This design was run with a modified .lib file in place of the original IHP SG13G2 PDK's. Gate delays, capacitances and power were changed (see the excerpt below), so these are not the results of the original IHP SG13G2. The PDK's .lef, .gds and wire RC files are unchanged.

## src/rtl/stack.sv

```systemverilog
`default_nettype none
// ============================================================================
// Module   : stack
// Purpose  : Shift-register LIFO stack of DEPTH words. entry[0] is the top
//            and entry[1] the word below it; both are exposed directly as
//            registered outputs. Supports load (overwrite top), push, pop and
//            push+pop (replace top). No overflow/underflow tracking: pushes
//            on a full stack drop the bottom word, pops on an empty stack
//            shift in zeros.
// Revision : 1.0 - initial release
// ============================================================================
module stack #(
  parameter int WIDTH = 16,
  parameter int DEPTH = 8    // must be at least 2 so qnext has a backing entry
) (
  input  logic             clk,
  input  logic             reset,
  input  logic             load,
  input  logic             push,
  input  logic             pop,
  input  logic [WIDTH-1:0] d,
  output logic [WIDTH-1:0] qtop,
  output logic [WIDTH-1:0] qnext
);

  logic [WIDTH-1:0] entry_q [DEPTH];
  logic [WIDTH-1:0] entry_d [DEPTH];

  // Next-state for every entry; priority load > push+pop > push > pop > hold.
  always_comb begin
    for (int i = 0; i < DEPTH; i++) begin
      entry_d[i] = entry_q[i];
    end
    if (load) begin
      entry_d[0] = d;
    end else if (push && pop) begin
      // Simultaneous push and pop collapses to replacing the top word.
      entry_d[0] = d;
    end else if (push) begin
      for (int i = 1; i < DEPTH; i++) begin
        entry_d[i] = entry_q[i-1];
      end
      entry_d[0] = d;
    end else if (pop) begin
      for (int i = 0; i < DEPTH - 1; i++) begin
        entry_d[i] = entry_q[i+1];
      end
      entry_d[DEPTH-1] = '0;
    end
  end

  // Entry registers; synchronous reset clears the whole stack and overrides any command.
  always_ff @(posedge clk) begin
    if (reset) begin
      for (int i = 0; i < DEPTH; i++) begin
        entry_q[i] <= '0;
      end
    end else begin
      for (int i = 0; i < DEPTH; i++) begin
        entry_q[i] <= entry_d[i];
      end
    end
  end

  assign qtop  = entry_q[0];
  assign qnext = entry_q[1];

endmodule
`default_nettype wire

```

## config.mk

```make
export PLATFORM = ihp-sg13g2
export DESIGN_NAME = stack
export DESIGN_NICKNAME = d
export VERILOG_FILES = /design/src/rtl/stack.sv
export SDC_FILE = /design/constraint.sdc
export NUM_CORES = 1
export LEC_CHECK = 0
export ABC_CLOCK_PERIOD_IN_PS = 800
export CAP_MARGIN = 20
export CORE_ASPECT_RATIO = 0.9
export CORE_MARGIN = 20
export CORE_UTILIZATION = 35
export DETAILED_ROUTE_END_ITERATION = 12
export DONT_BUFFER_PORTS = 1
export GPL_TIMING_DRIVEN = 0
export LIB_FILES = /design/modified/sg13g2_stdcell_typ_1p20V_25C.lib
export PLACE_DENSITY = 0.5
export SYNTH_ARGS = -nofsm -noshare
export SYNTH_HDL_FRONTEND = slang
export SYNTH_SLANG_ARGS = --single-unit
```

## constraint.sdc

```tcl
create_clock -name clk -period 0.8 [get_ports clk]
set_input_delay 0.04 -clock clk [delete_from_list [all_inputs] [get_ports clk]]
set_output_delay 0.04 -clock clk [all_outputs]
set_load 0.02 [all_outputs]
```

## ihp-sg13g2_excerpts/config.mk

```make
# Excerpt of ihp-sg13g2/config.mk
# The design's config.mk overrides what is set with ?=.
export DONT_USE_CELLS += \
sg13g2_lgcp_1 \
sg13g2_sighold \
sg13g2_slgcp_1 \
sg13g2_dfrbp_2
export MIN_ROUTING_LAYER    ?= Metal2
export MAX_ROUTING_LAYER    ?= Metal5
```

## ihp-sg13g2_excerpts/tech.lef

```lef
# Excerpt of ihp-sg13g2/lef/sg13g2_tech.lef
LAYER Metal1
  TYPE ROUTING ;
  DIRECTION HORIZONTAL ;
  PITCH 0.42 ;
  WIDTH 0.16 ;
END Metal1
LAYER Metal2
  TYPE ROUTING ;
  DIRECTION VERTICAL ;
  PITCH 0.48 ;
  WIDTH 0.20 ;
END Metal2
LAYER Metal3
  TYPE ROUTING ;
  DIRECTION HORIZONTAL ;
  PITCH 0.42 ;
  WIDTH 0.20 ;
END Metal3
LAYER Metal4
  TYPE ROUTING ;
  DIRECTION VERTICAL ;
  PITCH 0.48 ;
  WIDTH 0.20 ;
END Metal4
LAYER Metal5
  TYPE ROUTING ;
  DIRECTION HORIZONTAL ;
  PITCH 0.42 ;
  WIDTH 0.20 ;
END Metal5
# Excerpt of ihp-sg13g2/lef/sg13g2_stdcell.lef
SITE CoreSite
  CLASS CORE ;
  SIZE 0.48 BY 3.78 ;
END CoreSite
```

## ihp-sg13g2_excerpts/setRC.tcl

```tcl
# Excerpt of ihp-sg13g2/setRC.tcl
# Resistance in kohm and capacitance in pF, per um of wire. Final timing uses extracted values instead.
set_layer_rc -layer Metal2 -resistance 2.53519E-03 -capacitance 1.69121E-04
set_layer_rc -layer Metal3 -resistance 1.54329E-03 -capacitance 1.82832E-04
set_layer_rc -layer Metal4 -resistance 6.31424E-04 -capacitance 1.66454E-04
set_layer_rc -layer Metal5 -resistance 6.84051E-04 -capacitance 8.57431E-05
set_wire_rc -signal -resistance 2.07259E-03 -capacitance 1.73072E-04
set_wire_rc -clock -resistance 2.48603E-03 -capacitance 1.44812E-04
```

## ihp-sg13g2_excerpts/modified/cells.lib

```liberty
/* Modified .lib (not the original IHP SG13G2 values) */
/* An excerpt, not the whole library; the values are the modified ones that the flow read. Cells:
   for some kinds of gate, the type with the most instances after synthesis of the first run. It
   also covers part of the worst setup path after layout of the first run. Some of that path's arcs
   have their delay table, with only the index points near the path's slews and loads. Of an arc's
   conditions, only those that set its delay on the path are kept. Further tables are examples, with
   their first few index points only. Other cells, attributes and tables are omitted. */
/* /design/modified/sg13g2_stdcell_typ_1p20V_25C.lib (modified) */
library (sg13g2_stdcell_typ_1p20V_25C) {
  delay_model : table_lookup;
  capacitive_load_unit (1,pf);
  leakage_power_unit : "1pW";
  time_unit : "1ns";
  voltage_unit : "1V";
  input_threshold_pct_fall : 50;
  input_threshold_pct_rise : 50;
  nom_voltage : 1.2;
  output_threshold_pct_fall : 50;
  output_threshold_pct_rise : 50;
  slew_lower_threshold_pct_fall : 20;
  slew_lower_threshold_pct_rise : 20;
  slew_upper_threshold_pct_fall : 80;
  slew_upper_threshold_pct_rise : 80;
  power_lut_template (POWER_7x7ds1) {
    variable_1 : input_transition_time;
    variable_2 : total_output_net_capacitance;
  }
  lu_table_template (TIMING_DELAY_7x7ds1) {
    variable_1 : input_net_transition;
    variable_2 : total_output_net_capacitance;
  }
  power_lut_template (passive_POWER_7x1ds1) {
    variable_1 : input_transition_time;
  }
  cell (sg13g2_a21oi_1) {
    area : 9.072;
    cell_leakage_power : 58.3833;
    pin (Y) {
      direction : "output";
      function : "!((A1*A2)+B1)";
      timing () {
        related_pin : "A2";
        timing_sense : negative_unate;
        timing_type : combinational;
        cell_fall (TIMING_DELAY_7x7ds1) {
          index_1 ("0.0186, 0.0966, 0.174");
          index_2 ("0.001, 0.0234, 0.039");
          values ( \
            "0.0257986, 0.0815634, 0.119329", \
            "0.0427899, 0.103594, 0.141673", \
            "0.053959, 0.122675, 0.162287" \
          );
        }
      }
    }
    pin (A1) {
      direction : "input";
      capacitance : 0.00328517;
    }
    pin (A2) {
      direction : "input";
      capacitance : 0.00332394;
    }
    pin (B1) {
      direction : "input";
      capacitance : 0.00313734;
    }
  }
  cell (sg13g2_buf_1) {
    area : 7.2576;
    cell_leakage_power : 62.8807;
    pin (X) {
      direction : "output";
      function : "A";
    }
    pin (A) {
      direction : "input";
      capacitance : 0.00203705;
    }
  }
  cell (sg13g2_buf_8) {
    area : 23.5872;
    pin (X) {
      direction : "output";
      function : "A";
      timing () {
        related_pin : "A";
        timing_sense : positive_unate;
        timing_type : combinational;
        cell_rise (TIMING_DELAY_7x7ds1) {
          index_1 ("0.0186, 0.0966, 0.174");
          index_2 ("0.001, 0.1872");
          values ( \
            "0.0335222, 0.0772266", \
            "0.0562071, 0.100617", \
            "0.0709656, 0.116554" \
          );
        }
      }
    }
    pin (A) {
      direction : "input";
      capacitance : 0.0077092;
    }
  }
  cell (sg13g2_dfrbpq_1) {
    area : 48.9888;
    cell_leakage_power : 377.782;
    pin (Q) {
      direction : "output";
      function : "IQ";
      timing () {
        related_pin : "CLK";
        timing_sense : non_unate;
        timing_type : rising_edge;
        cell_rise (TIMING_DELAY_7x7ds1) {
          index_1 ("0.0186, 0.0966, 0.174");
          index_2 ("0.001, 0.0234");
          values ( \
            "0.0937872, 0.132934", \
            "0.11633, 0.155821", \
            "0.131731, 0.17115" \
          );
        }
      }
    }
    pin (CLK) {
      direction : "input";
      capacitance : 0.00243732;
      internal_power () {
        rise_power (passive_POWER_7x1ds1) {
          index_1 ("0.0186, 0.0966, 0.174");
          values ( \
            "0.00927931, 0.00895482, 0.008977" \
          );
        }
      }
    }
    pin (D) {
      direction : "input";
      capacitance : 0.00124927;
    }
    pin (RESET_B) {
      direction : "input";
      capacitance : 0.00447626;
    }
    ff (IQ,IQN) {
      clear : "RESET_B'";
      clocked_on : "CLK";
      next_state : "D";
    }
  }
  cell (sg13g2_inv_1) {
    area : 5.4432;
    cell_leakage_power : 51.6626;
    pin (Y) {
      direction : "output";
      function : "!(A)";
      timing () {
        related_pin : "A";
        timing_sense : negative_unate;
        timing_type : combinational;
        cell_rise (TIMING_DELAY_7x7ds1) {
          index_1 ("0.0186, 0.0966");
          index_2 ("0.001, 0.0234");
          values ( \
            "0.0185082, 0.0764072", \
            "0.0358501, 0.114641" \
          );
        }
      }
    }
    pin (A) {
      direction : "input";
      capacitance : 0.0026954;
    }
  }
  cell (sg13g2_mux2_1) {
    area : 18.144;
    cell_leakage_power : 125.633;
    pin (X) {
      direction : "output";
      function : "(!S*A0)+(S*A1)";
      timing () {
        related_pin : "A0";
        timing_sense : positive_unate;
        timing_type : combinational;
        cell_rise (TIMING_DELAY_7x7ds1) {
          index_1 ("0.0186, 0.0966, 0.174");
          index_2 ("0.001, 0.0234");
          values ( \
            "0.0451022, 0.0854183", \
            "0.0653764, 0.105882", \
            "0.0791729, 0.120189" \
          );
        }
      }
      internal_power () {
        related_pin : "S";
        rise_power (POWER_7x7ds1) {
          index_1 ("0.0186, 0.0966");
          index_2 ("0.001, 0.0234, 0.039");
          values ( \
            "0.00916754, 0.00955194, 0.00957972", \
            "0.00907528, 0.0094402, 0.00949918" \
          );
        }
      }
    }
    pin (A0) {
      direction : "input";
      capacitance : 0.00269713;
    }
    pin (A1) {
      direction : "input";
      capacitance : 0.00279807;
    }
    pin (S) {
      direction : "input";
      capacitance : 0.0048988;
    }
  }
  cell (sg13g2_nand3_1) {
    area : 9.072;
    cell_leakage_power : 57.542;
    pin (Y) {
      direction : "output";
      function : "!(A*B*C)";
      timing () {
        related_pin : "A";
        timing_sense : negative_unate;
        timing_type : combinational;
        cell_rise (TIMING_DELAY_7x7ds1) {
          index_1 ("0.0186, 0.0966, 0.174");
          index_2 ("0.001, 0.0234");
          values ( \
            "0.0215196, 0.0750852", \
            "0.0414071, 0.111189", \
            "0.0512757, 0.139879" \
          );
        }
      }
    }
    pin (A) {
      direction : "input";
      capacitance : 0.00331174;
    }
    pin (B) {
      direction : "input";
      capacitance : 0.00346091;
    }
    pin (C) {
      direction : "input";
      capacitance : 0.00342605;
    }
  }
  cell (sg13g2_nor3_1) {
    area : 9.072;
    cell_leakage_power : 58.0013;
    pin (Y) {
      direction : "output";
      function : "!(A+B+C)";
      timing () {
        related_pin : "B";
        timing_sense : negative_unate;
        timing_type : combinational;
        cell_rise (TIMING_DELAY_7x7ds1) {
          index_1 ("0.0186, 0.0966");
          index_2 ("0.001, 0.0234");
          values ( \
            "0.0556365, 0.210729", \
            "0.0752567, 0.233137" \
          );
        }
      }
      internal_power () {
        related_pin : "C";
        rise_power (POWER_7x7ds1) {
          index_1 ("0.0186, 0.0966, 0.174");
          index_2 ("0.001, 0.0234");
          values ( \
            "0.00343852, 0.00381676", \
            "0.00328226, 0.00356842", \
            "0.00341858, 0.00350387" \
          );
        }
      }
    }
    pin (A) {
      direction : "input";
      capacitance : 0.00255933;
    }
    pin (B) {
      direction : "input";
      capacitance : 0.00256892;
    }
    pin (C) {
      direction : "input";
      capacitance : 0.00246395;
    }
  }
  cell (sg13g2_o21ai_1) {
    area : 9.072;
    cell_leakage_power : 112.71;
    pin (Y) {
      direction : "output";
      function : "!((A1+A2)*B1)";
      timing () {
        related_pin : "A1";
        timing_sense : negative_unate;
        timing_type : combinational;
        cell_rise (TIMING_DELAY_7x7ds1) {
          index_1 ("0.0186, 0.0966");
          index_2 ("0.001, 0.0234");
          values ( \
            "0.05481, 0.183374", \
            "0.0781856, 0.209946" \
          );
        }
      }
    }
    pin (A1) {
      direction : "input";
      capacitance : 0.00401214;
    }
    pin (A2) {
      direction : "input";
      capacitance : 0.00397531;
    }
    pin (B1) {
      direction : "input";
      capacitance : 0.00381946;
    }
  }
  cell (sg13g2_or2_1) {
    area : 9.072;
    cell_leakage_power : 83.8734;
    pin (X) {
      direction : "output";
      function : "(A+B)";
      timing () {
        related_pin : "A";
        timing_sense : positive_unate;
        timing_type : combinational;
        cell_rise (TIMING_DELAY_7x7ds1) {
          index_1 ("0.0186, 0.0966");
          index_2 ("0.001, 0.0234, 0.039");
          values ( \
            "0.0479117, 0.10399, 0.140908", \
            "0.0795008, 0.136024, 0.172987" \
          );
        }
      }
    }
    pin (A) {
      direction : "input";
      capacitance : 0.00269094;
    }
    pin (B) {
      direction : "input";
      capacitance : 0.00250386;
    }
  }
  cell (sg13g2_tiehi) {
    area : 7.2576;
    cell_leakage_power : 38.9043;
    pin (L_HI) {
      direction : "output";
      function : "1";
    }
  }
  cell (sg13g2_xnor2_1) {
    area : 14.5152;
    cell_leakage_power : 171.395;
    pin (Y) {
      direction : "output";
      function : "!(A^B)";
    }
    pin (A) {
      direction : "input";
      capacitance : 0.00635262;
    }
    pin (B) {
      direction : "input";
      capacitance : 0.00574979;
    }
  }
  cell (sg13g2_xor2_1) {
    area : 14.5152;
    pin (X) {
      direction : "output";
      function : "(A^B)";
      timing () {
        related_pin : "B";
        timing_sense : positive_unate;
        timing_type : combinational;
        when : "!A";
        cell_rise (TIMING_DELAY_7x7ds1) {
          index_1 ("0.0186, 0.0966");
          index_2 ("0.001, 0.0234");
          values ( \
            "0.0711159, 0.19318", \
            "0.100867, 0.224994" \
          );
        }
      }
    }
    pin (A) {
      direction : "input";
      capacitance : 0.00649216;
    }
    pin (B) {
      direction : "input";
      capacitance : 0.00580324;
    }
  }
}
```

(results with the modified .lib)
[Word level (Yosys, flattened, before mapping)]
Memory sizes are Yosys's and may differ from the RTL's.
Index checks and enable logic that the tools add are counted.
Cells by class
  bitwise gates (word level): 8
  reduce and logical (&&, ||, !) cells: 1
  mux-type cells: 17
Operator list (count)
  $mux W128: 2
  $mux W112: 2
  $mux W16: 10
  $or A1 B1 Y1: 8
  $mux W1: 3
  $logic_and A1 B1 Y1: 1
Storage, ports and cells
  flip-flop bits (word level): 0
  memories kept: 1
  RAM bits: 128
  input port bits: 21
Memory list
  entry_q: depth 8, width 16, read ports 8, clocked after Yosys merged registers in 0, wr ports 8, RTL line 26  | logic [WIDTH-1:0] entry_q [DEPTH];

[Longest topological paths before layout]
Gate-level depths: netlist of the first run.
  depth in word-level cells: 5
  depth in mapped cells: 7
  mapped depth without buffers: 3

[Worst setup path after synthesis of the first run]
OpenSTA, ideal clock, no wires.
  path kind: in2reg
  from: input port pop
  to: memory entry_q[7][5], in the netlist entry_q[1][53]
  path buffers: 4
  data required time: 0.727 ns
  slack: 0.288 ns
  stages on the path: 7
  arrival time: 0.439 ns
  cells stage by stage: buf_16 -> xor2_1 -> buf_8 -> a21o_1 -> buf_8 -> buf_16 -> o21ai_1
RTL lines
  from (decl): RTL line 20  | input logic pop,
  to (decl): RTL line 26

[The excerpt's cells in the synthesized netlist of the first run]
Cells by type
  nor3_1: count 205, area 1859.8 um^2
  dfrbpq_1: count 128, area 6270.6 um^2
  mux2_1: count 112, area 2032.1 um^2
  a21oi_1: count 96, area 870.9 um^2
  buf_1: count 68, area 493.5 um^2
  nand3_1: count 16, area 145.2 um^2
  o21ai_1: count 16, area 145.2 um^2
  inv_1: count 16, area 87.1 um^2
  buf_8: count 9, area 212.3 um^2
  xnor2_1: count 1, area 14.5 um^2
  xor2_1: count 1, area 14.5 um^2
  or2_1: count 1, area 9.1 um^2
  tiehi: count 1, area 7.3 um^2
  types not in the excerpt (9): count 73, area 919.9 um^2
  all cells: count 743, area 13081.8 um^2

[Worst setup path after layout of the first run, arc by arc]
Loads are pin plus wire capacitance. Wire resistance can move a delay away from a plain table lookup.
Start of the path
  path kind: in2reg
  arrival at the input port: 0.0400 ns
Arcs
  buf_16: arc A to X, transitions rise to rise, wire delay to the input 0.0002 ns, input slew 0.0004 ns, load capacitance 0.0395 pF, cell delay 0.0326 ns, arrival at the output 0.0728 ns
  buf_2: arc A to X, transitions rise to rise, wire delay to the input 0.0003 ns, input slew 0.0135 ns, load capacitance 0.0673 pF, cell delay 0.0907 ns, arrival at the output 0.1637 ns
  xor2_1: arc B to X, transitions rise to rise, wire delay to the input 0.0016 ns, input slew 0.0859 ns, load capacitance 0.0083 pF, cell delay 0.1370 ns, arrival at the output 0.3024 ns
  buf_8: arc A to X, transitions rise to rise, wire delay to the input 0.0000 ns, input slew 0.0880 ns, load capacitance 0.0886 pF, cell delay 0.0729 ns, arrival at the output 0.3753 ns
  buf_16: arc A to X, transitions rise to rise, wire delay to the input 0.0028 ns, input slew 0.0350 ns, load capacitance 0.0513 pF, cell delay 0.0437 ns, arrival at the output 0.4218 ns
  buf_2: arc A to X, transitions rise to rise, wire delay to the input 0.0000 ns, input slew 0.0159 ns, load capacitance 0.0824 pF, cell delay 0.1031 ns, arrival at the output 0.5249 ns
  buf_16: arc A to X, transitions rise to rise, wire delay to the input 0.0030 ns, input slew 0.1043 ns, load capacitance 0.0211 pF, cell delay 0.0600 ns, arrival at the output 0.5879 ns
  buf_1: arc A to X, transitions rise to rise, wire delay to the input 0.0000 ns, input slew 0.0140 ns, load capacitance 0.0507 pF, cell delay 0.1132 ns, arrival at the output 0.7012 ns
  a21oi_1: arc A2 to Y, transitions rise to fall, wire delay to the input 0.0007 ns, input slew 0.1266 ns, load capacitance 0.0034 pF, cell delay 0.0539 ns, arrival at the output 0.7557 ns
  nor3_1: arc B to Y, transitions fall to rise, wire delay to the input 0.0000 ns, input slew 0.0351 ns, load capacitance 0.0043 pF, cell delay 0.0829 ns, arrival at the output 0.8386 ns
End of the path
  arrival time: 0.8387 ns
  data required time: 0.9195 ns
  slack: 0.0808 ns

(results with the modified .lib)
==> results of run 1 <==
-- worst register-to-register path: stages (launching register included) --
cell and delay (ns):
dfrbpq_1 0.14, mux2_1 0.08, nor3_1 0.07, nor3_2 0.04
-- power by group through the flow --
| stage | clock network, mW | logic, mW | registers, mW |
|---|---|---|---|
| global placement | 0 | 1.79 | 8.13 |
| detailed placement | 0 | 1.93 | 8.13 |
| floorplan | 0 | 1.48 | 7.94 |
| global route | 8.01 | 2.20 | 8.14 |
| CTS | 7.68 | 1.99 | 8.10 |
| finish | 7.62 | 2.01 | 8.09 |
-- layout make-up --
| class | count | share of cell area [%] |
|---|---|---|
| Buffer | 110 | 7.96 |
| Multi-Input combinational cell | 487 | 33.2 |
| Tie cell | 128 | 5.70 |
| Timing Repair Buffer | 88 | 4.90 |
| Inverter | 17 | 0.579 |
| Sequential cell | 128 | 38.5 |
| Clock buffer | 49 | 9.22 |
-- kinds of logic (layout without fill, tap and decap cells) --
kind of cell / after synthesis / in the layout / share of synthesized area, %
buf+inv: 127 / 264 / 10.6
flops: 128 / 128 / 47.9
xor+xnor: 2 / 2 / 0.222
simple gates: 260 / 260 / 17.8
mux: 112 / 112 / 15.5
compound gates: 113 / 113 / 7.86
other cells: 1 / 128 / 0.0555
-- worst min-delay path by stage --
stage          startpoint  slack (ns)  cells after the start        endpoint
6_report              pop        0.02                      4   entry_q[0][6]
5_1_grt               pop        0.02                      4   entry_q[0][6]
4_1_cts               pop        0.01                      4   entry_q[0][6]
3_5_place_dp         d[6]        0.13                      2   entry_q[0][6]
3_3_place_gp         d[8]        0.12                      2   entry_q[0][8]
2_1_floorplan       d[15]        0.12                      2  entry_q[0][15]
-- cells in the final DEF (no fill, tap or decap), drive strengths merged --
master       instances
nand3               16
or2                  1
tiehi              128
a21o                 1
xor2                 1
mux2               112
dfrbpq             128
xnor2                1
nor2                34
dlygate4sd3         17
inv                 17
o21ai               16
a21oi               96
nor3               208
nor2b                1
buf                230
-- metrics by stage --
step	hold slack, ns	util, %	setup WS [ns]	std cells
2_1_floorplan	0.122	-	0.288	870
3_3_place_gp	0.125	38.7	0.198	870
3_5_place_dp	0.126	40.2	-0.269	941
4_1_cts	0.0123	45.1	0.00834	1007
5_1_grt	0.0213	45.1	0.0182	1007
6_report	0.0235	45.1	0.0808	1007
-- per-layer routing --
metal   vias to the layer above  track usage (%)
Metal1                     3120                -
Metal3                      120             15.7
Metal2                     2735             16.9
Metal5                        -                0
Metal4                        2           0.0393
-- what timing repair did --
action	in CTS	in global routing
gates resized for setup	1	2
endpoints found under the hold margin	19	0
hold buffers	17	0
setup buffers	0	0
setup endpoints to repair	16	24
==> summary.md, run 1 <==
| Metric | Value |
|---|---|
| Status | finished with violations |
| Violations in the final reports | fanout limit |
| Worst path cell trace | buf_16 -> buf_2 -> xor2_1 -> buf_8 -> buf_16 -> buf_2 -> buf_16 -> buf_1 -> a21oi_1 -> nor3_1 |
| WP depth | 10 |
| GPL Wtd Cong | ~0.50 |
| Biggest register | entry_q |
| First-pass GRT wire length | between 40000 and 50000 um |
| Core Footprint | 0.0362 mm2 |
| H-tree levels | 5 |
| Syn avg cell area | 17.6 um2 |
| Grt ovf | 0 |
| CTS tree | built |
| Vias per inst | 5.94 |
| CP Capture Point | entry_q[0][37] |
| Nets | 1030 |
| Power Density | about 1100 mW/mm2 |
| Ys Warns | 1 |
| PortBufs | 0 |
| Reg2Reg Setup Slack | approximately 0.40 ns |
| Worst-path clk slew | ~0.010 ns |
| GRT Overall Usage | under 10% |
| Total power | between 15 and 20 mW |
| DRC Markers | 0 |
| Area Growth Syn to Fin | 24.6% |
| Crit end category | register |
| Register area | ~0.0063 mm2 |
| Clock Skew | 0.00381 ns |
| Initial Utilization | 36.2% |
| Vias in the first global route | roughly 6500 |
| CP max stage cell | xor2_1 |
| Internal Pwr Total | 14.1 mW |
| Root Buffer | buf_8 |
| Num CTS Buffers | 49 |
| Metal4 routed WL | roughly 710 um |
| HPWL Detailed | approximately 26000 um |
| Setup violators final | 0 |
| DRT antenna net count | 0 |
| Relative slew slack | 93.0% |
| Sequential area share after synthesis | between 40% and 50% |
| R2r endpoint | entry_q[0][32] |
| Combinational Power Share | a little under an eighth |
| HP Class | input port to register |
| Clock network fraction of design power | 43.0% |
| Crit start category | input port |
| # Taps | 0 |
| DRT Wirelength | 33000 um |
| Area of the multi-input gates | ~0.0054 mm2 |
| Worst skew pair latency | ~0.2 ns |
| Final Cell Area | approximately 0.016 mm2 |
| Crit path max-delay family | buffers and inverters |
| Final Slew Violations | 0 |
| Metal2 wire length | around 15000 um |
| Fin crit share | roughly 90% |
| Synth Cell Area | 0.0131 mm2 |
| Critical Path Most Common Cell | buf_16 |
| Die H | between 200 and 250 um |
| CP peak stage delay | approximately 0.14 ns |
| Pin count of the biggest net entering global routing | 17 |
| P_sw | 3.63 mW |
| Largest register FFs | roughly 130 |
| Peak supply drop | between 10000 and 15000 uV |
| Gate count after technology mapping | 743 |
| FF+latch count, synth | ~130 |
| Sw frac | around a fifth |
| Initial DRC count | 276 |
| Horiz. Die Dim | ~240 um |
| RSZ-0062 raised after global routing | false |
| Metal3 WL | ~17000 um |
| Max frequency | about 1400 MHz |
| Synth area leaders | dfrbpq_1 (48%), mux2_1 (16%), nor3_1 (14%), a21oi_1 (6.7%), buf_1 (3.8%) |
| Synth Flop Type | dfrbpq_1 |
| Max-fanout violation count | 1 |
| Site Rows | between 40 and 50 |
| Final Hold Fails | 0 |
| Max Root-Sink Buffers | 3 |
| Initial antenna violation count | 0 |
| Reg power frac | around 46% |
| Sink Count | approximately 130 |
| Wirelength per Cell | about 33 um |
| Fill count | about 2200 |
| Netlist cell types | 22 |
| Die ar. | ~0.054 mm2 |
| Area after DPL | roughly 0.015 mm2 |
| Reg2reg start | entry_q[0][16] |
| Leading area contributor after synthesis | dfrbpq_1 |
| Required time worst endpoint | roughly 0.9 ns |
| Most instantiated cells after synthesis | nor3_1 (205), dfrbpq_1 (128), mux2_1 (112), a21oi_1 (96), buf_1 (68) |
| Top Layer Used | Metal5 |
| Post-synth top area share | 47.9% |
| Worst slew pin tran | 0.176 ns |
| Worst path buffer plus inverter count | 7 |
| Max-cap violations | 0 |
| Layout cell share with drive strength beyond 1 | a little under 10% |
| CP Max Fanout | 8 |
| Path depth of the worst reg2reg path | 3 |
| N_diodes | 0 |
| CP startpoint | pop |
| Biggest regs | entry_q x128 |
| Period minus WS final | just over 0.7 ns |
| I/O pin cnt | 53 |
| WP data arrival | roughly 0.84 ns |
| Total negative setup slack | 0 ns |
| Via count | roughly 6000 |
| TritonRoute pass-1 iters | 4 |
| Most numerous cell in the Yosys netlist | nor3_1 |
| Critical path class | input port to register |
| Pleak | 889 nW |
(Power assumes the default switching activity.)
==> inputs of run 2 (changes only) <==
--- a/config.mk
+++ b/config.mk
@@ -10,6 +10,7 @@
 export CORE_ASPECT_RATIO = 0.9
 export CORE_MARGIN = 20
 export CORE_UTILIZATION = 35
+export CTS_BUF_LIST = sg13g2_buf_8
 export DETAILED_ROUTE_END_ITERATION = 12
 export DONT_BUFFER_PORTS = 1
 export GPL_TIMING_DRIVEN = 0
(results with the modified .lib)
==> run 2 against run 1 <==
  * The flow still finishes with violations (fanout limit)
  * Setup slack worse by 0.026 ns
  * Routed wire length decreased by 0.30%
  * Critical endpoint is now entry_q[0][53]
  * Via count is 0.45% lower
  * Fmax shrank 3.6%
  * Clock power decreased by 20%
  * Combinational power about the same
  * Sequential cell count did not move
  * Non-clock buffer count decreased by 1
  * Die area stayed put
  * Clock skew decreased by 0.00052 ns
==> summary.md, run 2 (synthesis results as in run 1) <==
| Metric | Value |
|---|---|
| Biggest register | entry_q |
| P_sw | about 3.4 mW |
| Biggest regs | entry_q x128 |
| Fin crit share | between 90% and 100% |
| First-pass GRT wire length | a little under 50000 um |
| CP Max Fanout | 8 |
| Max frequency | about 1300 MHz |
| Via count | around 6000 |
| Post-Layout Cell Count | roughly 1000 |
| Path depth of the worst reg2reg path | 3 |
| Clock network fraction of design power | 37.7% |
| Pleak | approximately 900 nW |
| Pre-CTS WS | -0.269 ns |
| WP data arrival | approximately 0.83 ns |
| Worst slew pin tran | about 0.19 ns |
| Worst skew pair latency | 0.16 ns |
| Required time worst endpoint | approximately 0.88 ns |
| Worst-path clk slew | 0.01 ns |
| Grt ovf | 0 |
| Area Growth Syn to Fin | 21.9% |
| WHS Endpoint | entry_q[1][6] |
| Power Density | slightly above 1000 mW/mm2 |
| Clock Skew | 0.00329 ns |
| N_diodes | 0 |
| Peak supply drop | 7370 uV |
| Initial antenna violation count | 0 |
| Hold_sp | reset |
| Max-fanout violation count | 1 |
| H-tree levels | 5 |
| Sw frac | approximately a fifth |
| Die ar. | approximately 0.054 mm2 |
| PnR worst setup slack | between 0.05 and 0.06 ns |
| Commonest non-fill, non-tap cell in the layout | nor3_1 |
| Reg2reg start | entry_q[0][16] |
| Layout cell share with drive strength beyond 1 | between 10 and 15% |
| Die H | around 220 um |
| Wirelength per Cell | between 30 and 40 um |
| Combinational Power Share | between 10% and 20% |
| Reg2Reg Setup Slack | a little under 0.4 ns |
| Setup violators final | 0 |
| TritonRoute pass-1 iters | 4 |
| Critical Path Most Common Cell | buf_1 |
| Initial Utilization | between 30% and 40% |
| Internal Pwr Total | roughly 13 mW |
| # Taps | 0 |
| Metal2 wire length | approximately 15000 um |
| Area of the multi-input gates | 0.00541 mm2 |
| Site Rows | 47 |
| Vias per inst | between 5 and 6 |
| Violations in the final reports | fanout limit |
| GPL Wtd Cong | just over 0.5 |
| R2r endpoint | entry_q[0][32] |
| Worst path cell trace | buf_4 -> buf_1 -> inv_2 -> buf_2 -> buf_1 -> buf_2 -> buf_1 -> a21oi_1 -> nor3_1 |
| Horiz. Die Dim | around 240 um |
| Nets | about 1000 |
| Inst Count DP | 941 |
| Largest register FFs | approximately 130 |
| Period minus WS final | between 0.7 and 0.8 ns |
| CTS tree | built |
| DRT antenna net count | 0 |
| Vias in the first global route | about 6500 |
| DRC Markers | 0 |
| Final Hold Fails | 0 |
| WHS Path Cells | 3 |
| PortBufs | 0 |
| Max-cap violations | 0 |
| Top Layer Used | Metal5 |
| RSZ-0062 raised after global routing | false |
| GRT Overall Usage | under 10% |
| Num CTS Buffers | 49 |
| DRT Wirelength | 32900 um |
| Initial DRC count | approximately 260 |
| Crit start category | input port |
| Critical path class | input port to register |
| Sink Count | 128 |
| CP max stage cell | inv_2 |
| Fill count | around 2200 |
| Metal4 routed WL | between 300 and 400 um |
| Crit end category | register |
| HPWL Detailed | 26100 um |
| Most frequent cells in the layout | nor3_1 (205), buf_1 (134), dfrbpq_1 (128), tiehi (128), mux2_1 (112) |
| Relative slew slack | approximately 90% |
| Register area | between 0.006 and 0.007 mm2 |
| Max Root-Sink Buffers | 3 |
| HP Class | input port to register |
| Core Footprint | roughly 0.036 mm2 |
| Status | finished with violations |
| Root Buffer | buf_8 |
| Metal3 WL | 16900 um |
| I/O pin cnt | 53 |
| CP peak stage delay | between 0.1 and 0.15 ns |
| Pin count of the biggest net entering global routing | 17 |
| Final Slew Violations | 0 |
| Reg power frac | between 40 and 50% |
==> run 2: area by class of cell <==
| class | count | share of cell area, % |
|---|---|---|
| tie | 128 | 5.83 |
| clock buffer | 49 | 7.25 |
| sequential | 128 | 39.3 |
| buffer | 110 | 8.14 |
| multi-input combinational | 487 | 33.9 |
| timing repair buffer | 87 | 4.93 |
| inverter | 17 | 0.592 |
==> run 2: power groups by stage <==
stage	sequential [mW]	combinational (mW)	clock [mW]
5_1_grt	8.14	2.20	6.50
2_1_floorplan	7.94	1.48	0
4_1_cts	8.10	1.99	6.17
3_5_place_dp	8.13	1.93	0
3_3_place_gp	8.13	1.79	0
6_report	8.10	2.01	6.11
==> run 2: worst max-delay path by stage <==
stage,start,to,slack [ns]
final,load,entry_q[0][53],0.05
after global placement,load,entry_q[0][31],0.20
after CTS,push,entry_q[0][47],0.04
after detailed placement,pop,entry_q[0][36],-0.27
after floorplan,pop,entry_q[1][53],0.29
after global routing,load,entry_q[0][45],0.01
==> run 2: worst max-delay path, delay by kind of cell <==
family / cells / cell delay (ns)
AOI/OAI and AO/OA: 1 / 0.06
buffers and inverters: 7 / 0.65
and+or+nand+nor: 1 / 0.08
==> run 2: per-layer routing <==
layer / global-route usage (%) / vias to the layer above
Metal4: 0.0314 / 6
Metal5: 0 / -
Metal3: 15.8 / 96
Metal1: - / 3117
Metal2: 16.8 / 2731
==> run 2: per-stage QoR <==
step	TNS (ns)	utilization, %	power [mW]	hold WS (ns)	instance area (um2)
6_report	0	44.1	16.2	0.0478	15900
5_1_grt	0	44.1	16.8	0.0410	15900
4_1_cts	0	44.1	16.3	0.0333	15900
3_5_place_dp	-9.12	40.2	10.1	0.126	14500
3_3_place_gp	0	38.7	9.92	0.125	14000
2_1_floorplan	0	-	9.42	0.122	14000
==> run 2: what timing repair did <==
action / in CTS / in global routing
pin swaps: 0 / 0
endpoints found under the hold margin: 16 / 0
hold buffers: 16 / 0
setup buffers: 0 / 0
gates resized for setup: 2 / 3
setup endpoints to repair: 16 / 12
==> inputs of run 3 (changes only) <==
--- a/config.mk
+++ b/config.mk
@@ -9,13 +9,13 @@
 export CAP_MARGIN = 20
 export CORE_ASPECT_RATIO = 0.9
 export CORE_MARGIN = 20
-export CORE_UTILIZATION = 35
+export CORE_UTILIZATION = 45
 export CTS_BUF_LIST = sg13g2_buf_8
 export DETAILED_ROUTE_END_ITERATION = 12
 export DONT_BUFFER_PORTS = 1
 export GPL_TIMING_DRIVEN = 0
 export LIB_FILES = /design/modified/sg13g2_stdcell_typ_1p20V_25C.lib
-export PLACE_DENSITY = 0.5
+export PLACE_DENSITY = 0.62
 export SYNTH_ARGS = -nofsm -noshare
 export SYNTH_HDL_FRONTEND = slang
 export SYNTH_SLANG_ARGS = --single-unit
(results with the modified .lib)
==> run 3 against run 2 <==
  * The run still ends with fanout limit unresolved
  * Via count grew 4.8%
  * Routed wire length shrank 3.1%
  * Clock power shrank 0.8%
  * Fmax grew 1.6%
  * Sequential cell count is the same
  * Critical path depth grew 1
  * Critical endpoint is now entry_q[0][48]
  * Highest routed layer unchanged
==> summary.md, run 3 (synthesis results as in run 1) <==
| Metric | Value |
|---|---|
| Vias in the first global route | between 6000 and 7000 |
| Biggest register | entry_q |
| I/O pin cnt | 53 |
| Fill count | 1560 |
| PnR worst setup slack | roughly 0.066 ns |
| Final Hold Fails | 0 |
| Status | finished with violations |
| Worst skew pair latency | 0.16 ns |
| Sink Count | around 130 |
| CP peak stage delay | approximately 0.11 ns |
| Power Density | 1010 mW/mm2 |
| Most frequent cells in the layout | nor3_1 (205), buf_1 (134), dfrbpq_1 (128), tiehi (128), mux2_1 (112) |
| Core Footprint | ~0.029 mm2 |
| Num CTS Buffers | 49 |
| Max-cap violations | 0 |
| Relative slew slack | between 90% and 100% |
| Max-fanout violation count | 1 |
| Vias per inst | 6.20 |
| Area Growth Syn to Fin | 21.9% |
| Site Rows | 42 |
| N_diodes | 0 |
| Reg2reg start | entry_q[0][16] |
| Total negative setup slack | 0 ns |
| Setup violators final | 0 |
| Crit end category | register |
| CP Capture Point | entry_q[0][48] |
| Biggest regs | entry_q x128 |
| Via count | roughly 6200 |
| Max frequency | around 1400 MHz |
| Pin count of the biggest net entering global routing | 17 |
| TritonRoute pass-1 iters | 4 |
| Nets | approximately 1000 |
| R2r endpoint | entry_q[0][32] |
| First-pass GRT wire length | approximately 48000 um |
| Max Root-Sink Buffers | 3 |
| Final Cell Area | roughly 0.016 mm2 |
| Area after DPL | ~0.015 mm2 |
| Die ar. | ~0.044 mm2 |
| Reg2Reg Setup Slack | ~0.4 ns |
| Worst path cell trace | buf_16 -> buf_2 -> xnor2_1 -> buf_2 -> buf_8 -> buf_1 -> buf_4 -> buf_1 -> nor3_1 -> nor3_1 |
| Violations in the final reports | fanout limit |
| CP max stage cell | buf_1 |
| Required time worst endpoint | around 0.9 ns |
| Worst-path clk slew | approximately 0.010 ns |
| Pleak | around 580 nW |
| Initial DRC count | 294 |
| Crit start category | input port |
| Path depth of the worst reg2reg path | 3 |
| DRC Markers | 0 |
| Commonest non-fill, non-tap cell in the layout | nor3_1 |
| RSZ-0062 raised after global routing | false |
| CP startpoint | pop |
| HP Class | input port to register |
| Initial Utilization | approximately 46% |
| Pre-CTS WS | -0.328 ns |
| Worst slew pin tran | about 0.17 ns |
| Grt ovf | 0 |
| Largest register FFs | about 130 |
| Wirelength per Cell | roughly 32 um |
| H-tree levels | 5 |
| Critical path class | input port to register |
| # Taps | 0 |
| Period minus WS final | roughly 0.73 ns |
| Clock Skew | ~0.0040 ns |
| Initial antenna violation count | 0 |
| GRT Overall Usage | under 10% |
| Fin crit share | approximately nine tenths |
| DRT Wirelength | about 32000 um |
| CTS tree | built |
| CP Max Fanout | 8 |
| Fin util | around 56% |
| GPL Wtd Cong | 0.504 |
| DRT antenna net count | 0 |
| Root Buffer | buf_8 |
| Final Slew Violations | 0 |
| WP data arrival | about 0.82 ns |
| HPWL Detailed | 25400 um |
| Die H | approximately 200 um |
| Peak supply drop | approximately 12000 uV |
| PortBufs | 0 |
| Horiz. Die Dim | approximately 220 um |
| Layout cell share with drive strength beyond 1 | between 10% and 20% |
| Postcts setup bufs | 0 |
run 3: cell types whose count changed in the layout (fill, tap and decap cells not counted):
cell / before / now
buf_2: 24 / 23
buf_4: 7 / 8
run 3: cell type report:
cell class,count,area (um2),share of cell area (%)
repair buffers,87,791,4.96
plain buffers,110,1300,8.13
tie cells,128,929,5.82
flip-flops and latches,128,6270,39.3
inverters,17,94.3,0.592
clock buffers,49,1160,7.25
multi-input cells,487,5410,33.9
run 3: worst min-delay path by stage:
stage,start,end,cells after the start
2_1_floorplan,d[15],entry_q[0][15],2
3_3_place_gp,d[3],entry_q[0][3],2
3_5_place_dp,d[3],entry_q[0][3],2
4_1_cts,reset,entry_q[1][6],3
5_1_grt,reset,entry_q[1][6],3
6_report,reset,entry_q[1][6],3
run 3: layer usage:
metal   wire length, um  part of all wire, %  track usage (%)
Metal2            15100                   47             21.3
Metal3            15600                   49             17.2
Metal4             1130                  3.5            0.256
Metal5              119                 0.37                0
run 3: metrics by stage:
step	cells	hold slack (ns)	power (mW)
after floorplan	870	0.122	9.42
after global placement	870	0.124	9.84
after detailed placement	940	0.126	10.0
after CTS	1005	0.0213	16.2
after global routing	1006	0.0279	16.8
final	1006	0.0339	16.2
run 3: where the power goes:
part / internal, mW / total, mW / switching, mW
Combinational: 0.967 / 2.03 / 1.07
Sequential: 7.78 / 8.09 / 0.310
Clock: 4.08 / 6.06 / 1.97
Total: 12.8 / 16.2 / 3.35
run 3: critical path, delay by kind of cell:
family	cells	cell delay, ns
buffers and inverters	7	0.56
xor gates and xnor gates	1	0.10
and+or+nand+nor	2	0.13
run 3: timing repair:
action	4_1_cts	5_1_grt
hold endpoints to repair	16	0
setup endpoints to repair	37	18
resized for setup	2	4
hold buffers	16	0
pin swaps	0	1
